$ cat config.mk
export PLATFORM = ihp-sg13g2
export DESIGN_NAME = osr_param
export DESIGN_NICKNAME = d
export VERILOG_FILES = /design/src/rtl/osr_param.sv
export SDC_FILE = /design/constraint.sdc
export NUM_CORES = 1
export LEC_CHECK = 0
export ABC_AREA = 1
export BUFFER_PORTS_ARGS = -buffer_cell sg13g2_buf_2
export CORE_AREA = 20 20 207 210
export DETAILED_ROUTE_END_ITERATION = 10
export DIE_AREA = 0 0 227 230
export MAX_ROUTING_LAYER = Metal4
export PLACE_DENSITY = 0.84
export SETUP_SLACK_MARGIN = 0.3
export SKIP_LAST_GASP = 1
export SLEW_MARGIN = 20
export SYNTH_ARGS = -nofsm -noshare
export SYNTH_HDL_FRONTEND = slang
export SYNTH_SLANG_ARGS = --single-unit
$ cat constraint.sdc
create_clock -name clk -period 2.35 [get_ports clk]
set_input_delay 0.3525 -clock clk [delete_from_list [all_inputs] [get_ports clk]]
set_output_delay 0.3525 -clock clk [all_outputs]
set_load 0.02 [all_outputs]
$ cat src/rtl/osr_param.sv
// osr_param: parametrised PIO output shift register with FIFO handshake and autopull (optional OSR_PULL_IFEMPTY_EN)
module osr_param #(
  parameter int DATA_W = 32,
  parameter int CNT_W  = $clog2(DATA_W)
) (
  input  logic              clk,
  input  logic              rst,
  input  logic [DATA_W-1:0] mov_data,
  input  logic              mov_en,
  input  logic              pull_req,
  input  logic              pull_block,
`ifdef OSR_PULL_IFEMPTY_EN
  input  logic              pull_ifempty,
`endif
  input  logic              out_req,
  input  logic [CNT_W-1:0]  out_count,
  input  logic              shiftdir,
  input  logic              autopull,
  input  logic [CNT_W-1:0]  pull_thresh,
  input  logic [DATA_W-1:0] fifo_data,
  input  logic              fifo_valid,
  output logic              fifo_pop,
  output logic [DATA_W-1:0] data_out,
  output logic              out_valid,
  output logic              stall,
  output logic              instr_done,
  output logic [CNT_W:0]    shift_cnt
);
  localparam logic [CNT_W:0]   FULL_W = (CNT_W+1)'(DATA_W);
  localparam logic [CNT_W+1:0] SUM_W  = (CNT_W+2)'(DATA_W);
  logic [DATA_W-1:0] osr_q, osr_d, data_out_q, data_out_d;
  logic [CNT_W:0]    cnt_q, cnt_d, thr, n, cnt_sat;
  logic [CNT_W+1:0]  sum;
  logic              out_valid_q, out_exec;
  assign thr       = (pull_thresh == '0) ? FULL_W : {1'b0, pull_thresh};
  assign n         = (out_count == '0) ? FULL_W : {1'b0, out_count};
  assign sum       = {1'b0, cnt_q} + {1'b0, n};
  assign cnt_sat   = (sum > SUM_W) ? FULL_W : sum[CNT_W:0];
  assign data_out  = data_out_q;
  assign out_valid = out_valid_q;
  assign shift_cnt = cnt_q;
  // Request decode by priority, OUT shifting and autopull refill on non-MOV/PULL cycles
  always_comb begin
    osr_d      = osr_q;
    cnt_d      = cnt_q;
    data_out_d = data_out_q;
    out_exec   = 1'b0;
    stall      = 1'b0;
    fifo_pop   = 1'b0;
    instr_done = 1'b0;
    if (!rst) begin
      if (mov_en) begin
        osr_d      = mov_data;
        cnt_d      = '0;
        instr_done = 1'b1;
      end else if (pull_req) begin
`ifdef OSR_PULL_IFEMPTY_EN
        if (pull_ifempty && cnt_q < thr) instr_done = 1'b1; else
`endif
        if (fifo_valid) begin
          osr_d      = fifo_data;
          cnt_d      = '0;
          fifo_pop   = 1'b1;
          instr_done = 1'b1;
        end else if (pull_block) begin
          stall = 1'b1;
        end else begin
          osr_d      = mov_data;
          cnt_d      = '0;
          instr_done = 1'b1;
        end
      end else begin
        if (out_req) begin
          if (autopull && cnt_q >= thr) begin
            stall = 1'b1;
          end else begin
            out_exec   = 1'b1;
            instr_done = 1'b1;
            cnt_d      = cnt_sat;
            data_out_d = shiftdir ? (osr_q & ~({DATA_W{1'b1}} << n)) : (osr_q >> (FULL_W - n));
            osr_d      = shiftdir ? (osr_q >> n) : (osr_q << n);
          end
        end
        if (autopull && fifo_valid && cnt_d >= thr) begin
          osr_d    = fifo_data;
          cnt_d    = '0;
          fifo_pop = 1'b1;
        end
      end
    end
  end
  // Register the shifter state and output word
  always_ff @(posedge clk) begin
    if (rst) begin
      osr_q       <= '0;
      cnt_q       <= FULL_W;
      data_out_q  <= '0;
      out_valid_q <= 1'b0;
    end else begin
      osr_q       <= osr_d;
      cnt_q       <= cnt_d;
      data_out_q  <= data_out_d;
      out_valid_q <= out_exec;
    end
  end
endmodule
# ---- Word-level counts from Yosys, hierarchy flattened
# Cells that the tools add are included.
dict set report word_totals {
  in_bits 83
  regBits 71
  out_inout_bits 42
  wordCells 73
}
dict set report classes {
  reduce_logical 10
  eq_ne 3
  add_sub_neg 2
  mux 41
  shift 4
  n_bitwise 5
  n_lt_le_gt_ge 3
}
# cell n
set ops {}
lappend ops {{2-to-1 mux 32 bit} 9}
lappend ops {{2-to-1 mux 6 bit} 13}
lappend ops {{>> shifter 32 x 6 -> 32 bit} 2}
lappend ops {{bitwise AND 32 bit} 1}
lappend ops {{inverter 32 bit} 1}
lappend ops {{left shift 32 x 6 -> 32 bit} 1}
lappend ops {{left shift 32 x 6 -> 32 bit, first input constant} 1}
lappend ops {{2-to-1 mux 1 bit} 19}
lappend ops {{>= comparator 6 bit} 2}
lappend ops {{logical NOT 5 bit} 2}
lappend ops {{inequality test 4 x 3 -> 1 bit, second input constant} 2}
lappend ops {{adder 6 x 6 -> 7 bit} 1}
lappend ops {{greater-than comparator 7 x 6 -> 1 bit, second input constant} 1}
lappend ops {{subtractor 6 bit, first input constant} 1}
lappend ops {{AND reduction 4 bit} 1}
lappend ops {{nonzero test 4 bit} 1}
lappend ops {{logical AND 1 bit} 3}
lappend ops {{inequality test 3 x 2 -> 1 bit, second input constant} 1}
lappend ops {{inverter 1 bit} 3}
lappend ops {{AND reduction 3 bit} 1}
lappend ops {{OR reduction 3 bit} 1}
lappend ops {{OR reduction 2 bit} 1}

# ---- Longest topological paths before layout
# Gate-level depths: netlist of the first run.
dict set report depth {
  ltp_word 16
  ltp_mapped 31
  depth_no_buf 26
}

# ---- Worst setup path before layout of the first run
# OpenSTA, ideal clock, no wires.
dict set report synth_timing {
  path_type {in2out}
  startpoint {input out_count[0]}
  endpoint {output fifo_pop}
  arrival_time_ns 2.049
  n_path_buf 3
  required_ns 1.997
  cell_stages 25
  path_slack_ns -0.051
  path_cell_list {buf_8 -> nand2_2 -> o21ai_1 -> nand2_1 -> nand2_1 -> nand2_1 -> nand2_1 -> nand2_1 -> nand2_1 -> nand2_1 -> nand2_1 -> nand2_2 -> nand2_2 -> nand2_1 -> nand2_2 -> nor2b_1 -> nor2_1 -> nand2_1 -> nand2_1 -> nand2_1 -> nand2_2 -> buf_8 -> buf_1 -> a21oi_2 -> nor3_1}
}
dict set report synth_via {
  elab_chain_len 16
}
# element line
set synth_rtl {}
lappend synth_rtl {{start: declaration} 16} ;# input logic [CNT_W-1:0] out_count,
lappend synth_rtl {{logical NOT 5 bit} 36} ;# assign n = (out_count == '0) ? FULL_W : {1'b0, out_count};
lappend synth_rtl {{2-to-1 mux 6 bit *} 36}
lappend synth_rtl {{adder 6 x 6 -> 7 bit *} 37} ;# assign sum = {1'b0, cnt_q} + {1'b0, n};
lappend synth_rtl {{greater-than comparator 7 x 6 -> 1 bit} 38} ;# assign cnt_sat = (sum > SUM_W) ? FULL_W : sum[CNT_W:0];
lappend synth_rtl {{2-to-1 mux 6 bit *} 38}
lappend synth_rtl {{2-to-1 mux 6 bit *} 74} ;# if (autopull && cnt_q >= thr) begin
lappend synth_rtl {{2-to-1 mux 6 bit *} 73} ;# if (out_req) begin
lappend synth_rtl {{2-to-1 mux 6 bit *} 56} ;# end else if (pull_req) begin
lappend synth_rtl {{2-to-1 mux 6 bit *} 52} ;# if (mov_en) begin
lappend synth_rtl {{2-to-1 mux 6 bit *} 51} ;# if (!rst) begin
lappend synth_rtl {{>= comparator 6 bit *} 84} ;# if (autopull && fifo_valid && cnt_d >= thr) begin
lappend synth_rtl {{logical AND 1 bit *} 84}
lappend synth_rtl {{2-to-1 mux 1 bit *} 84}
lappend synth_rtl {{2-to-1 mux 1 bit *} 56}
lappend synth_rtl {{2-to-1 mux 1 bit *} 52}
lappend synth_rtl {{2-to-1 mux 1 bit *} 51}
lappend synth_rtl {{end: declaration} 22} ;# output logic fifo_pop,
# Every way passes the cells marked *; elsewhere a longest branch is shown, timed or not. The select of a mux whose other input is x is not followed.

# ---- Final worst setup path of the first run
dict set report layout_timing {
  startpoint {register cnt_q[1], in the netlist shift_cnt[1]}
  endpoint {register cnt_q[1], in the netlist shift_cnt[1]}
}
dict set report layout_via {
  elab_chain_len 12
  elab_cells_between_ends 14
  classes_between {add/sub (1); order compare (3); mux (8); reduce/logical (2)}
}
# element line
set layout_rtl {}
lappend layout_rtl {{start: declaration} 32} ;# logic [CNT_W:0] cnt_q, cnt_d, thr, n, cnt_sat;
lappend layout_rtl {{start signal: assignment} 101} ;# cnt_q <= cnt_d;
lappend layout_rtl {{adder 6 x 6 -> 7 bit} 37}
lappend layout_rtl {{greater-than comparator 7 x 6 -> 1 bit} 38}
lappend layout_rtl {{2-to-1 mux 6 bit} 38}
lappend layout_rtl {{2-to-1 mux 6 bit} 74}
lappend layout_rtl {{2-to-1 mux 6 bit *} 73}
lappend layout_rtl {{2-to-1 mux 6 bit *} 56}
lappend layout_rtl {{2-to-1 mux 6 bit *} 52}
lappend layout_rtl {{2-to-1 mux 6 bit *} 51}
lappend layout_rtl {{>= comparator 6 bit} 84}
lappend layout_rtl {{logical AND 1 bit} 84}
lappend layout_rtl {{2-to-1 mux 6 bit *} 84}
lappend layout_rtl {{2-to-1 mux 6 bit *} 56}
# Marked as above.
# A chain may end at the register's enable or synchronous reset.

==> reports/qor.txt, run 1 <==
WL per Instance -> 29.7 um
Tapcells -> 0
CTS tree -> built
All-Layer GR Usage -> 22.0%
Mapped Cells -> 1,748
synthesized flop and latch total -> 71
maxcap violations -> 0
drt via density -> 6.80
Clock Pin Slew Worst Setup and Hold Paths -> 0.03 ns
Worst-Skew Late Latency -> 0.32 ns
Worst EP required -> 2.53 ns
max-fanout violation count -> 1
Worst Hold End -> shift_cnt[5]
wl on Metal2 -> 25.0 mm
Setup crit end kind -> flip-flop
Pre-antenna DRT Iters -> 11
Leak -> 882 nW
YS warnings -> 1
part of the power in registers -> 35.7%
crit-path max FO -> 6
Critical-path top delay cell -> dfrbpq_2
skew final -> 0.0114 ns
first-pass GRT wire length -> 93.7 mm
# port buffers -> 124
Cell variety after synth -> 29
number of global-route vias before repair -> 13,700
status -> finished with violations
Design Power -> 5.05 mW
Hold Crit Class -> input pin to flip-flop
Cell Int Power -> 3.43 mW
critical path's most frequent cell -> buf_1
relative slew slack -> 82.5%
switch share -> 32.1%
worst reg-to-reg path cell count -> 30
RePlAce Congestion -> 0.824
critical path startpoint category -> flip-flop
Inserted Clock Buffers -> 17
synthesized area -> 17,600 um^2
pre-CTS WS -> -0.410 ns
Metal3 WL post-DR -> 27.9 mm
Root Buffer -> buf_8
Setup Viol. Count Final -> 39
Tcrit/Tclk final -> 121%
failing checks -> design-rule violations, max-fanout violations, negative setup slack
Clk network pwr share -> 30.2%
Boundary Pins -> 125
DPL Wire Length -> 48.0 mm
crit path DAT -> 3.04 ns
largest net degree at the start of global routing -> 17
CTS Sinks -> 71
final wirelength -> 66.9 mm
DRT antenna net count -> 0
reg2reg setup slack -> -0.50 ns
Starting Density -> 50.8%
Metal4 WL -> 14.0 mm
CP max stage delay -> 0.23 ns
post-layout util -> 66.7%
pwr dens -> 219 nW/um^2
max-slew violation count -> 0
die area -> 52,200 um^2
DRC errors left -> 14
final setup margin -> -0.503 ns
f_max -> 351 MHz
top_reg_cell synth -> dfrbpq_1
r2r startpoint -> shift_cnt[1]
Fill cells -> 1,741
Switch Pwr -> 1.62 mW
Fin Setup TNS -> -14.47 ns
die width -> 227 um
Max H-tree Level -> 4
RSZ-0062 raised after global routing -> yes
crit path time final -> 2.85 ns
Initial DRC Count -> 2,269
Core Area -> 34,600 um^2
Die Ht -> 230 um
detailed-route via count -> 15,300
Max clock buf depth -> 2
worst hold start -> rst
layout cell share with drive strength beyond 1 -> 17.7%
# nets final -> 2,331
Seq/Total Area, Yosys -> 19.8%
residual overflow from global routing -> 0
Setup CP Type -> flip-flop to flip-flop
Mean Syn Cell Area -> 10.1 um^2
final hold violation count -> 0
initial antenna violation count -> 0
hold buffer count at cts -> 0
Logic pwr share -> 34.1%
# rows -> 49
VDD IR-drop max -> 8.55 mV
WHS Path Cells -> 3
P&R area growth vs syn -> 31.3%
Ant. Diodes -> 0
Worst-Margin Slew -> 0.440 ns
worst reg2reg path endpoint -> shift_cnt[1]
==> routing by layer <==
layer   GRT usage (%)  share of wire [%]  vias up
Metal3           23.5                 42     1903
Metal2           37.1                 37     6733
Metal5              -                  0        -
Metal4           4.94                 21        0
Metal1              -                  -     6691
==> layout make-up <==
class / count / area, um^2 / area share, %
sequential: 71 / 3480 / 15.1
clock buffer: 17 / 749 / 3.25
timing repair buffer: 541 / 5070 / 21.9
tie: 71 / 515 / 2.23
clock inverter: 9 / 49.0 / 0.212
inverter: 211 / 1150 / 4.99
multi-input combinational: 1335 / 12100 / 52.3
==> synthesized netlist by cell type (all sizes together) (3+ instances only) <==
master | instances | area (um^2)
a21o | 10 | 127
a21oi | 179 | 1630
a221oi | 14 | 203
a22oi | 70 | 759
and3 | 3 | 38.1
buf | 130 | 1110
dfrbpq | 71 | 3480
inv | 211 | 1150
mux2 | 20 | 363
nand2 | 425 | 3330
nand2b | 39 | 354
nand3 | 114 | 1030
nand4 | 9 | 98.0
nor2 | 214 | 1670
nor2b | 38 | 345
nor3 | 21 | 191
o21ai | 166 | 1510
xnor2 | 3 | 43.5
xor2 | 6 | 87.1
==> power by group through the flow <==
stage / Combinational [mW] / Clock (mW) / Sequential, mW
after floorplan: 0.914 / 0 / 1.79
after global placement: 1.39 / 0 / 1.80
after detailed placement: 1.43 / 0 / 1.81
after CTS: 1.55 / 1.50 / 1.79
after global routing: 1.82 / 1.58 / 1.80
final: 1.72 / 1.52 / 1.80
==> registers in the layout, summed over array words and instances, names as in the netlist <==
| signal | count |
|---|---|
| data_out | 32 |
| shift_cnt | 6 |
| osr_q | 32 |
| out_valid | 1 |
==> cell families (layout without fill, tap and decap cells) <==
logic type	after synthesis	after routing	synth area share (%)
AOI/OAI and AO/OA	439	439	24.0
xor gates and xnor gates	9	9	0.743
buffers and inverters	341	778	12.9
DFF	71	71	19.8
muxes	20	20	2.06
other	1	71	0.0413
and+or+nand+nor	867	867	40.5
==> repair_timing <==
item / in CTS / in global routing
resized for setup: 82 / 48
pin swaps: 36 / 24
hold endpoints to repair: 0 / 0
setup buffers: 71 / 13
setup endpoints to repair: 38 / 44
==> metrics by stage <==
stage / hold slack, ns / instance area [um^2] / instances
floorplan: 0.335 / 18200 / 1818
global placement: 0.283 / 20800 / 2143
detailed placement: 0.299 / 20800 / 2145
CTS: 0.301 / 22700 / 2242
global route: 0.308 / 23100 / 2255
finish: 0.291 / 23100 / 2255
==> cell usage in the layout (no fill, tap or decap), types with 23 or more instances in the layout <==
| cell type | Yosys | final |
|---|---|---|
| tiehi | 1 | 71 |
| o21ai_1 | 166 | 166 |
| nand2_1 | 356 | 326 |
| nand2b_1 | 39 | 39 |
| nand3_1 | 114 | 114 |
| inv_1 | 209 | 218 |
| buf_1 | 102 | 327 |
| nor2b_1 | 38 | 35 |
| buf_8 | 6 | 33 |
| a22oi_1 | 70 | 70 |
| dfrbpq_1 | 71 | 68 |
| buf_2 | 17 | 169 |
| buf_16 | 0 | 23 |
| nor2_2 | 33 | 57 |
| a21oi_1 | 178 | 176 |
| nand2_2 | 69 | 99 |
| nor2_1 | 181 | 157 |
==> worst max path at each step <==
stage | start | endpoint | slack [ns] | cells past startpoint
after floorplan | out_count[0] | osr_q[27] | 0.15 | 29
after global placement | out_count[0] | osr_q[10] | 0.01 | 18
after detailed placement | pull_thresh[0] | osr_q[31] | -0.41 | 25
after CTS | shift_cnt[1] | fifo_pop | 0.06 | 21
after global routing | shift_cnt[1] | shift_cnt[1] | -0.56 | 30
final | shift_cnt[1] | shift_cnt[1] | -0.50 | 30
==> worst max-delay path: cells and delay by family (launching register included) <==
family	cells	cell delay [ns]
AND/OR/NAND/NOR	10	0.79
AO/OA/AOI/OAI	2	0.21
XOR/XNOR	1	0.19
buffers and inverters	17	1.25
flip-flops	1	0.23
No activity file was read; power rests on OpenSTA's default activity.
==> run 2, diff against run 1 <==
--- a/config.mk
+++ b/config.mk
@@ -7,11 +7,11 @@
 export LEC_CHECK = 0
 export ABC_AREA = 1
 export BUFFER_PORTS_ARGS = -buffer_cell sg13g2_buf_2
-export CORE_AREA = 20 20 207 210
+export CORE_AREA = 35 35 215 218
 export DETAILED_ROUTE_END_ITERATION = 10
-export DIE_AREA = 0 0 227 230
+export DIE_AREA = 0 0 250 253
 export MAX_ROUTING_LAYER = Metal4
-export PLACE_DENSITY = 0.84
+export PLACE_DENSITY = 0.89
 export SETUP_SLACK_MARGIN = 0.3
 export SKIP_LAST_GASP = 1
 export SLEW_MARGIN = 20
==> reports/qor.txt, run 2 (same netlist as run 1, synthesis figures left out) <==
DRC errors left -> 0 (-14)
RSZ-0062 raised after global routing -> yes
relative slew slack -> 86.2% (+3.7 points)
Worst-Skew Late Latency -> 0.30 ns (-0.02 ns)
CP delay by family, top -> simple AND/OR/NAND/NOR gates
P&R area growth vs syn -> 26.5%
Tcrit/Tclk final -> 111% (-11 points)
Boundary Pins -> 125 (unchanged)
# port buffers -> 124 (unchanged)
Setup crit end kind -> flip-flop
Placed Instance Area -> 20,600 um^2 (-1.1%)
largest net degree at the start of global routing -> 17 (unchanged)
Pre-antenna DRT Iters -> 8 (-3)
failing checks -> max-fanout violations, negative setup slack
detailed-route via count -> 14,700 (-4.2%)
Starting Density -> 55.1% (+4.3 points)
VDD IR-drop max -> 9.08 mV (+6.2%)
Metal4 Use GR -> 2.50% (-2.4 points)
residual overflow from global routing -> 0 (unchanged)
final setup margin -> -0.249 ns (+0.254 ns)
WHS Path Cells -> 2 (-1)
Ant. Diodes -> 0 (unchanged)
worst reg2reg path endpoint -> osr_q[31]
Finished Cell Area -> 22,200 um^2 (-3.7%)
All-Layer GR Usage -> 16.5% (-5.6 points)
CP max stage delay -> 0.20 ns (-0.03 ns)
Die Ht -> 253 um (+10%)
first-pass GRT wire length -> 88.3 mm (-5.8%)
maxcap violations -> 0 (unchanged)
most common cell after layout, fill and taps aside -> nand2_1
Inserted Clock Buffers -> 17 (unchanged)
Metal3 WL post-DR -> 28.2 mm (+0.77%)
Setup CP Type -> flip-flop to flip-flop
drt via density -> 6.74 (-0.81%)
Max H-tree Level -> 4 (unchanged)
crit path time final -> 2.60 ns (-0.254 ns)
Leak -> 764 nW (-13%)
GR Layer Usage Metal3 -> 19.5% (-4.0 points)
r2r startpoint -> shift_cnt[2]
layout cell share with drive strength beyond 1 -> 17.0% (-0.70 points)
Hold Crit Class -> flip-flop to flip-flop
reg2reg setup slack -> -0.25 ns (+0.25 ns)
placed cell count -> 2,117 (-1.3%)
f_max -> 385 MHz (+9.8%)
Worst EP required -> 2.53 ns (about the same)
CTS tree -> built
CP bufs+invs -> 8 (-9)
wl on Metal2 -> 24.4 mm (-2.4%)
die width -> 250 um (+10%)
Initial DRC Count -> 2,015 (-11%)
Metal4 WL -> 11.9 mm (-15%)
Worst Hold End -> data_out[13]
Max clock buf depth -> 2 (unchanged)
RePlAce Congestion -> 0.822 (-0.27%)
gr busiest metal -> Metal2
Worst-Margin Slew -> 0.346 ns (-0.0935 ns)
number of global-route vias before repair -> 12,900 (-5.5%)
WHS -> 0.312 ns (+0.0217 ns)
crit-path max FO -> 7 (+1)
crit path DAT -> 2.78 ns (-0.26 ns)
Core Area -> 31,900 um^2 (-7.8%)
Fin Setup TNS -> -5.66 ns (+8.81 ns)
pwr dens -> 222 nW/um^2 (+1.4%)
hold buffer count at cts -> 0 (unchanged)
critical path's most frequent cell -> nand2_2
Fill cells -> 1,538 (-12%)
skew final -> 0.00903 ns (-0.00236 ns)
final hold violation count -> 0 (unchanged)
die area -> 63,300 um^2 (+21%)
Setup Viol. Count Final -> 33 (-15%)
Root Buffer -> buf_8
max-fanout violation count -> 1 (unchanged)
critical path startpoint category -> flip-flop
# nets final -> 2,254 (-3.3%)
worst hold start -> data_out[13]
worst reg-to-reg path cell count -> 28 (-6.7%)
# rows -> 47 (-4.1%)
max-slew violation count -> 0 (unchanged)
Finished Layout Cells -> 2,178 (-3.4%)
post-layout util -> 69.7% (+3.0 points)
initial antenna violation count -> 0 (unchanged)
origin of the worst setup path -> shift_cnt[2]
Critical-path top delay cell -> dfrbpq_2
CTS Sinks -> 71 (unchanged)
final wirelength -> 64.4 mm (-3.7%)
DPL Wire Length -> 49.8 mm (+3.8%)
WL per Instance -> 29.6 um (-0.32%)
DRT antenna net count -> 0 (unchanged)
Clock Pin Slew Worst Setup and Hold Paths -> 0.03 ns (about the same)
status -> finished with violations
Tapcells -> 0 (unchanged)
GR Layer Usage Metal2 -> 26.7% (-10 points)
most frequent cells in the layout -> nand2_1, buf_1, inv_1
==> run 2: cell type report <==
class / count / area, um^2 / share of cell area [%]
Clock buffer: 17 / 749 / 3.37
Multi-Input combinational cell: 1335 / 12000 / 54.2
Timing Repair Buffer: 464 / 4240 / 19.1
Clock inverter: 9 / 49.0 / 0.220
Inverter: 211 / 1150 / 5.19
Tie cell: 71 / 515 / 2.32
Sequential cell: 71 / 3480 / 15.7
==> run 2: report_power, final <==
part | total, mW | switching [mW] | internal [mW]
clock network | 1.49 | 0.464 | 1.03
registers | 1.80 | 0.0706 | 1.73
logic | 1.63 | 1.03 | 0.599
==> run 2: worst register-to-register path, delay by kind of cell (launching register included) <==
family	cells	stage delay [ns]
compound gates	2	0.19
buf+inv	8	0.76
simple gates	18	1.32
flops	1	0.20
==> run 2: how the worst max path moves through the flow <==
stage                end  slack [ns]  depth (start not counted)
2_1_floorplan  osr_q[27]        0.15                         29
3_3_place_gp   osr_q[12]      -0.005                         27
3_5_place_dp   osr_q[12]       -0.14                         23
4_1_cts         fifo_pop       -0.04                         21
5_1_grt        osr_q[19]       -0.41                         31
6_report       osr_q[31]       -0.25                         28
==> run 2: repair_timing <==
item                                    in CTS  in global routing
gates resized for setup                     12                 85
pin swaps                                    9                 46
setup buffers                               13                 22
endpoints found under the setup margin      39                 46
==> run 2: through the flow <==
stage	worst slack [ns]	power (mW)
5_1_grt	-0.406	5.08
3_5_place_dp	-0.143	3.22
3_3_place_gp	-0.00466	3.17
6_report	-0.249	4.93
4_1_cts	-0.0433	4.72
2_1_floorplan	0.147	2.70
==> run 2: routing by layer <==
layer / part of all wire (%) / up-vias
Metal5: 0 / -
Metal2: 38 / 6395
Metal3: 44 / 1770
Metal1: - / 6518
Metal4: 18 / 0
==> run 3, diff against run 2 <==
--- a/config.mk
+++ b/config.mk
@@ -7,9 +7,10 @@
 export LEC_CHECK = 0
 export ABC_AREA = 1
 export BUFFER_PORTS_ARGS = -buffer_cell sg13g2_buf_2
-export CORE_AREA = 35 35 215 218
+export CORE_AREA = 18 18 198 201
+export CTS_CLUSTER_DIAMETER = 120
 export DETAILED_ROUTE_END_ITERATION = 10
-export DIE_AREA = 0 0 250 253
+export DIE_AREA = 0 0 216 219
 export MAX_ROUTING_LAYER = Metal4
 export PLACE_DENSITY = 0.89
 export SETUP_SLACK_MARGIN = 0.3
==> reports/qor.txt, run 3 (same netlist as run 1, synthesis figures left out) <==
status -> finished with violations
failing checks -> max-fanout violations, negative setup slack
Tapcells -> 0 (unchanged)
worst setup path endpoint -> fifo_pop
# port buffers -> 124 (unchanged)
maxcap violations -> 0 (unchanged)
max-fanout violation count -> 1 (unchanged)
crit-path max FO -> 7 (unchanged)
skew final -> 0.0155 ns (+0.00644 ns)
RSZ-0062 raised after global routing -> yes
worst reg2reg path endpoint -> osr_q[12]
Initial DRC Count -> 1,809 (-10%)
# nets final -> 2,204 (-2.2%)
# rows -> 48 (+2.1%)
Placed Instance Area -> 20,200 um^2 (-2.0%)
Inserted Clock Buffers -> 17 (unchanged)
final setup margin -> -0.152 ns (+0.0971 ns)
Worst EP required -> 2.00 ns (-0.53 ns)
max-slew violation count -> 0 (unchanged)
Setup crit end kind -> output port
most frequent cells in the layout -> nand2_1, buf_1, inv_1
All-Layer GR Usage -> 21.7% (+5.2 points)
final hold violation count -> 0 (unchanged)
Leak -> 830 nW (+8.6%)
Tcrit/Tclk final -> 106% (-4.1 points)
die width -> 216 um (-14%)
Fin Setup TNS -> -0.286 ns (+5.37 ns)
f_max -> 400 MHz (+3.9%)
WHS -> 0.294 ns (-0.0185 ns)
layout cell share with drive strength beyond 1 -> 16.3% (-0.77 points)
drt via density -> 6.70 (-0.66%)
crit path time final -> 2.50 ns (-0.0971 ns)
r2r startpoint -> shift_cnt[3]
worst reg-to-reg path cell count -> 22 (-21%)
Starting Density -> 54.0% (-1.1 points)
Worst-Skew Late Latency -> 0.31 ns (about the same)
post-layout util -> 66.4% (-3.3 points)
number of global-route vias before repair -> 12,800 (-0.77%)
largest net degree at the start of global routing -> 17 (unchanged)
Critical-path top delay cell -> dfrbpq_1
Max H-tree Level -> 4 (unchanged)
Hold Crit Class -> flip-flop to flip-flop
origin of the worst setup path -> shift_cnt[3]
Max clock buf depth -> 2 (unchanged)
CTS tree -> built
first-pass GRT wire length -> 85.6 mm (-3.0%)
crit path cell chain -> xor2_1 -> nand2_2 -> nand2_2 -> nand2_2 -> nand2_2 -> nand2_2 -> nand2_2 -> nand2_2 -> nand2_2 -> buf_1 -> nand2_1 -> nand2_2 -> nor2_1 -> nor2_1 -> nand2_2 -> nand2_2 -> a21oi_2 -> nor3_2 -> buf_2
Setup Viol. Count Final -> 10 (-70%)
DRT antenna net count -> 0 (unchanged)
Fill cells -> 1,640 (+6.6%)
Pre-antenna DRT Iters -> 5 (-3)
critical path startpoint category -> flip-flop
critical path's most frequent cell -> nand2_2
WL per Instance -> 28.0 um (-5.3%)
Clock Pin Slew Worst Setup and Hold Paths -> 0.03 ns (about the same)
Ant. Diodes -> 0 (unchanged)
die area -> 47,300 um^2 (-25%)
residual overflow from global routing -> 0 (unchanged)
Root Buffer -> buf_8
Setup CP Type -> flip-flop to output port
pwr dens -> 224 nW/um^2 (+0.93%)
CTS Sinks -> 71 (unchanged)
detailed-route via count -> 14,300 (-2.9%)
RePlAce Congestion -> 0.842 (+2.4%)
DRC errors left -> 0 (unchanged)
CP max stage delay -> 0.30 ns (+0.10 ns)
DPL Wire Length -> 46.1 mm (-7.4%)
crit path DAT -> 2.15 ns (-0.63 ns)
VDD IR-drop max -> 5.64 mV (-38%)
initial antenna violation count -> 0 (unchanged)
reg2reg setup slack -> -0.04 ns (+0.21 ns)
relative slew slack -> 84.2% (-2.0 points)
Worst-Margin Slew -> 0.397 ns (+0.0504 ns)
most common cell after layout, fill and taps aside -> nand2_1
P&R area growth vs syn -> 23.1%
Boundary Pins -> 125 (unchanged)
Core Area -> 32,600 um^2 (+2.1%)
Die Ht -> 219 um (-13%)
final wirelength -> 59.6 mm (-7.5%)
Finished Cell Area -> 21,600 um^2 (-2.7%)
==> run 3: changes by cell type in the layout (fill, tap and decap cells not counted), moves of 2 or more <==
cell / delta
nor2_1: +5
buf_1: -35
buf_8: -6
buf_2: -6
buf_16: -2
nor2_2: -5
nand2_1: +3
nand2_2: -3
==> run 3: area by class of cell <==
type                            count  area, um^2  share of cell area [%]
Multi-Input combinational cell   1335       12000                    55.5
Timing Repair Buffer              414        3680                    17.0
Sequential cell                    71        3480                    16.1
Inverter                          211        1150                    5.33
Clock buffer                       17         749                    3.46
Tie cell                           71         515                    2.38
Clock inverter                      9        49.0                   0.226
==> run 3: critical path: cells and delay by family, from the launching register on <==
kind            cells  cell delay, ns
flops               1            0.30
buf+inv             2            0.22
xor+xnor            1            0.24
simple gates       15            1.02
compound gates      1            0.08
==> run 3: per-layer routing <==
layer / track usage (%) / vias to the layer above / wire length [um]
Metal5: - / - / 0
Metal2: 36.9 / 6276 / 23600
Metal3: 23.7 / 1558 / 25300
Metal1: - / 6417 / -
Metal4: 3.83 / 0 / 10700
==> run 3: where the power goes <==
group | switching (mW) | internal (mW)
logic | 0.984 | 0.547
registers | 0.0702 | 1.73
clock network | 0.477 | 1.03
total | 1.53 | 3.31
==> run 3: stage by stage <==
| step | power, mW | instances | setup WS [ns] |
|---|---|---|---|
| 6_report | 4.84 | 2128 | -0.152 |
| 5_1_grt | 5.00 | 2128 | -0.237 |
| 4_1_cts | 4.71 | 2118 | 0.0311 |
| 3_5_place_dp | 3.16 | 2076 | -0.119 |
| 3_3_place_gp | 3.13 | 2076 | -0.0354 |
| 2_1_floorplan | 2.70 | 1818 | 0.147 |
==> run 3: worst min-delay path by stage <==
stage	start	endpoint	slack (ns)	cells past startpoint
6_report	data_out[31]	data_out[31]	0.29	2
2_1_floorplan	data_out[31]	data_out[31]	0.33	2
3_5_place_dp	data_out[31]	data_out[31]	0.29	2
3_3_place_gp	data_out[31]	data_out[31]	0.28	2
5_1_grt	data_out[31]	data_out[31]	0.31	2
4_1_cts	data_out[31]	data_out[31]	0.29	2
==> run 3: timing repair <==
item | 4_1_cts | 5_1_grt
setup buffers | 16 | 10
setup endpoints to repair | 38 | 55
hold buffers | 0 | 0
pin swaps | 29 | 16
gates resized for setup | 57 | 30
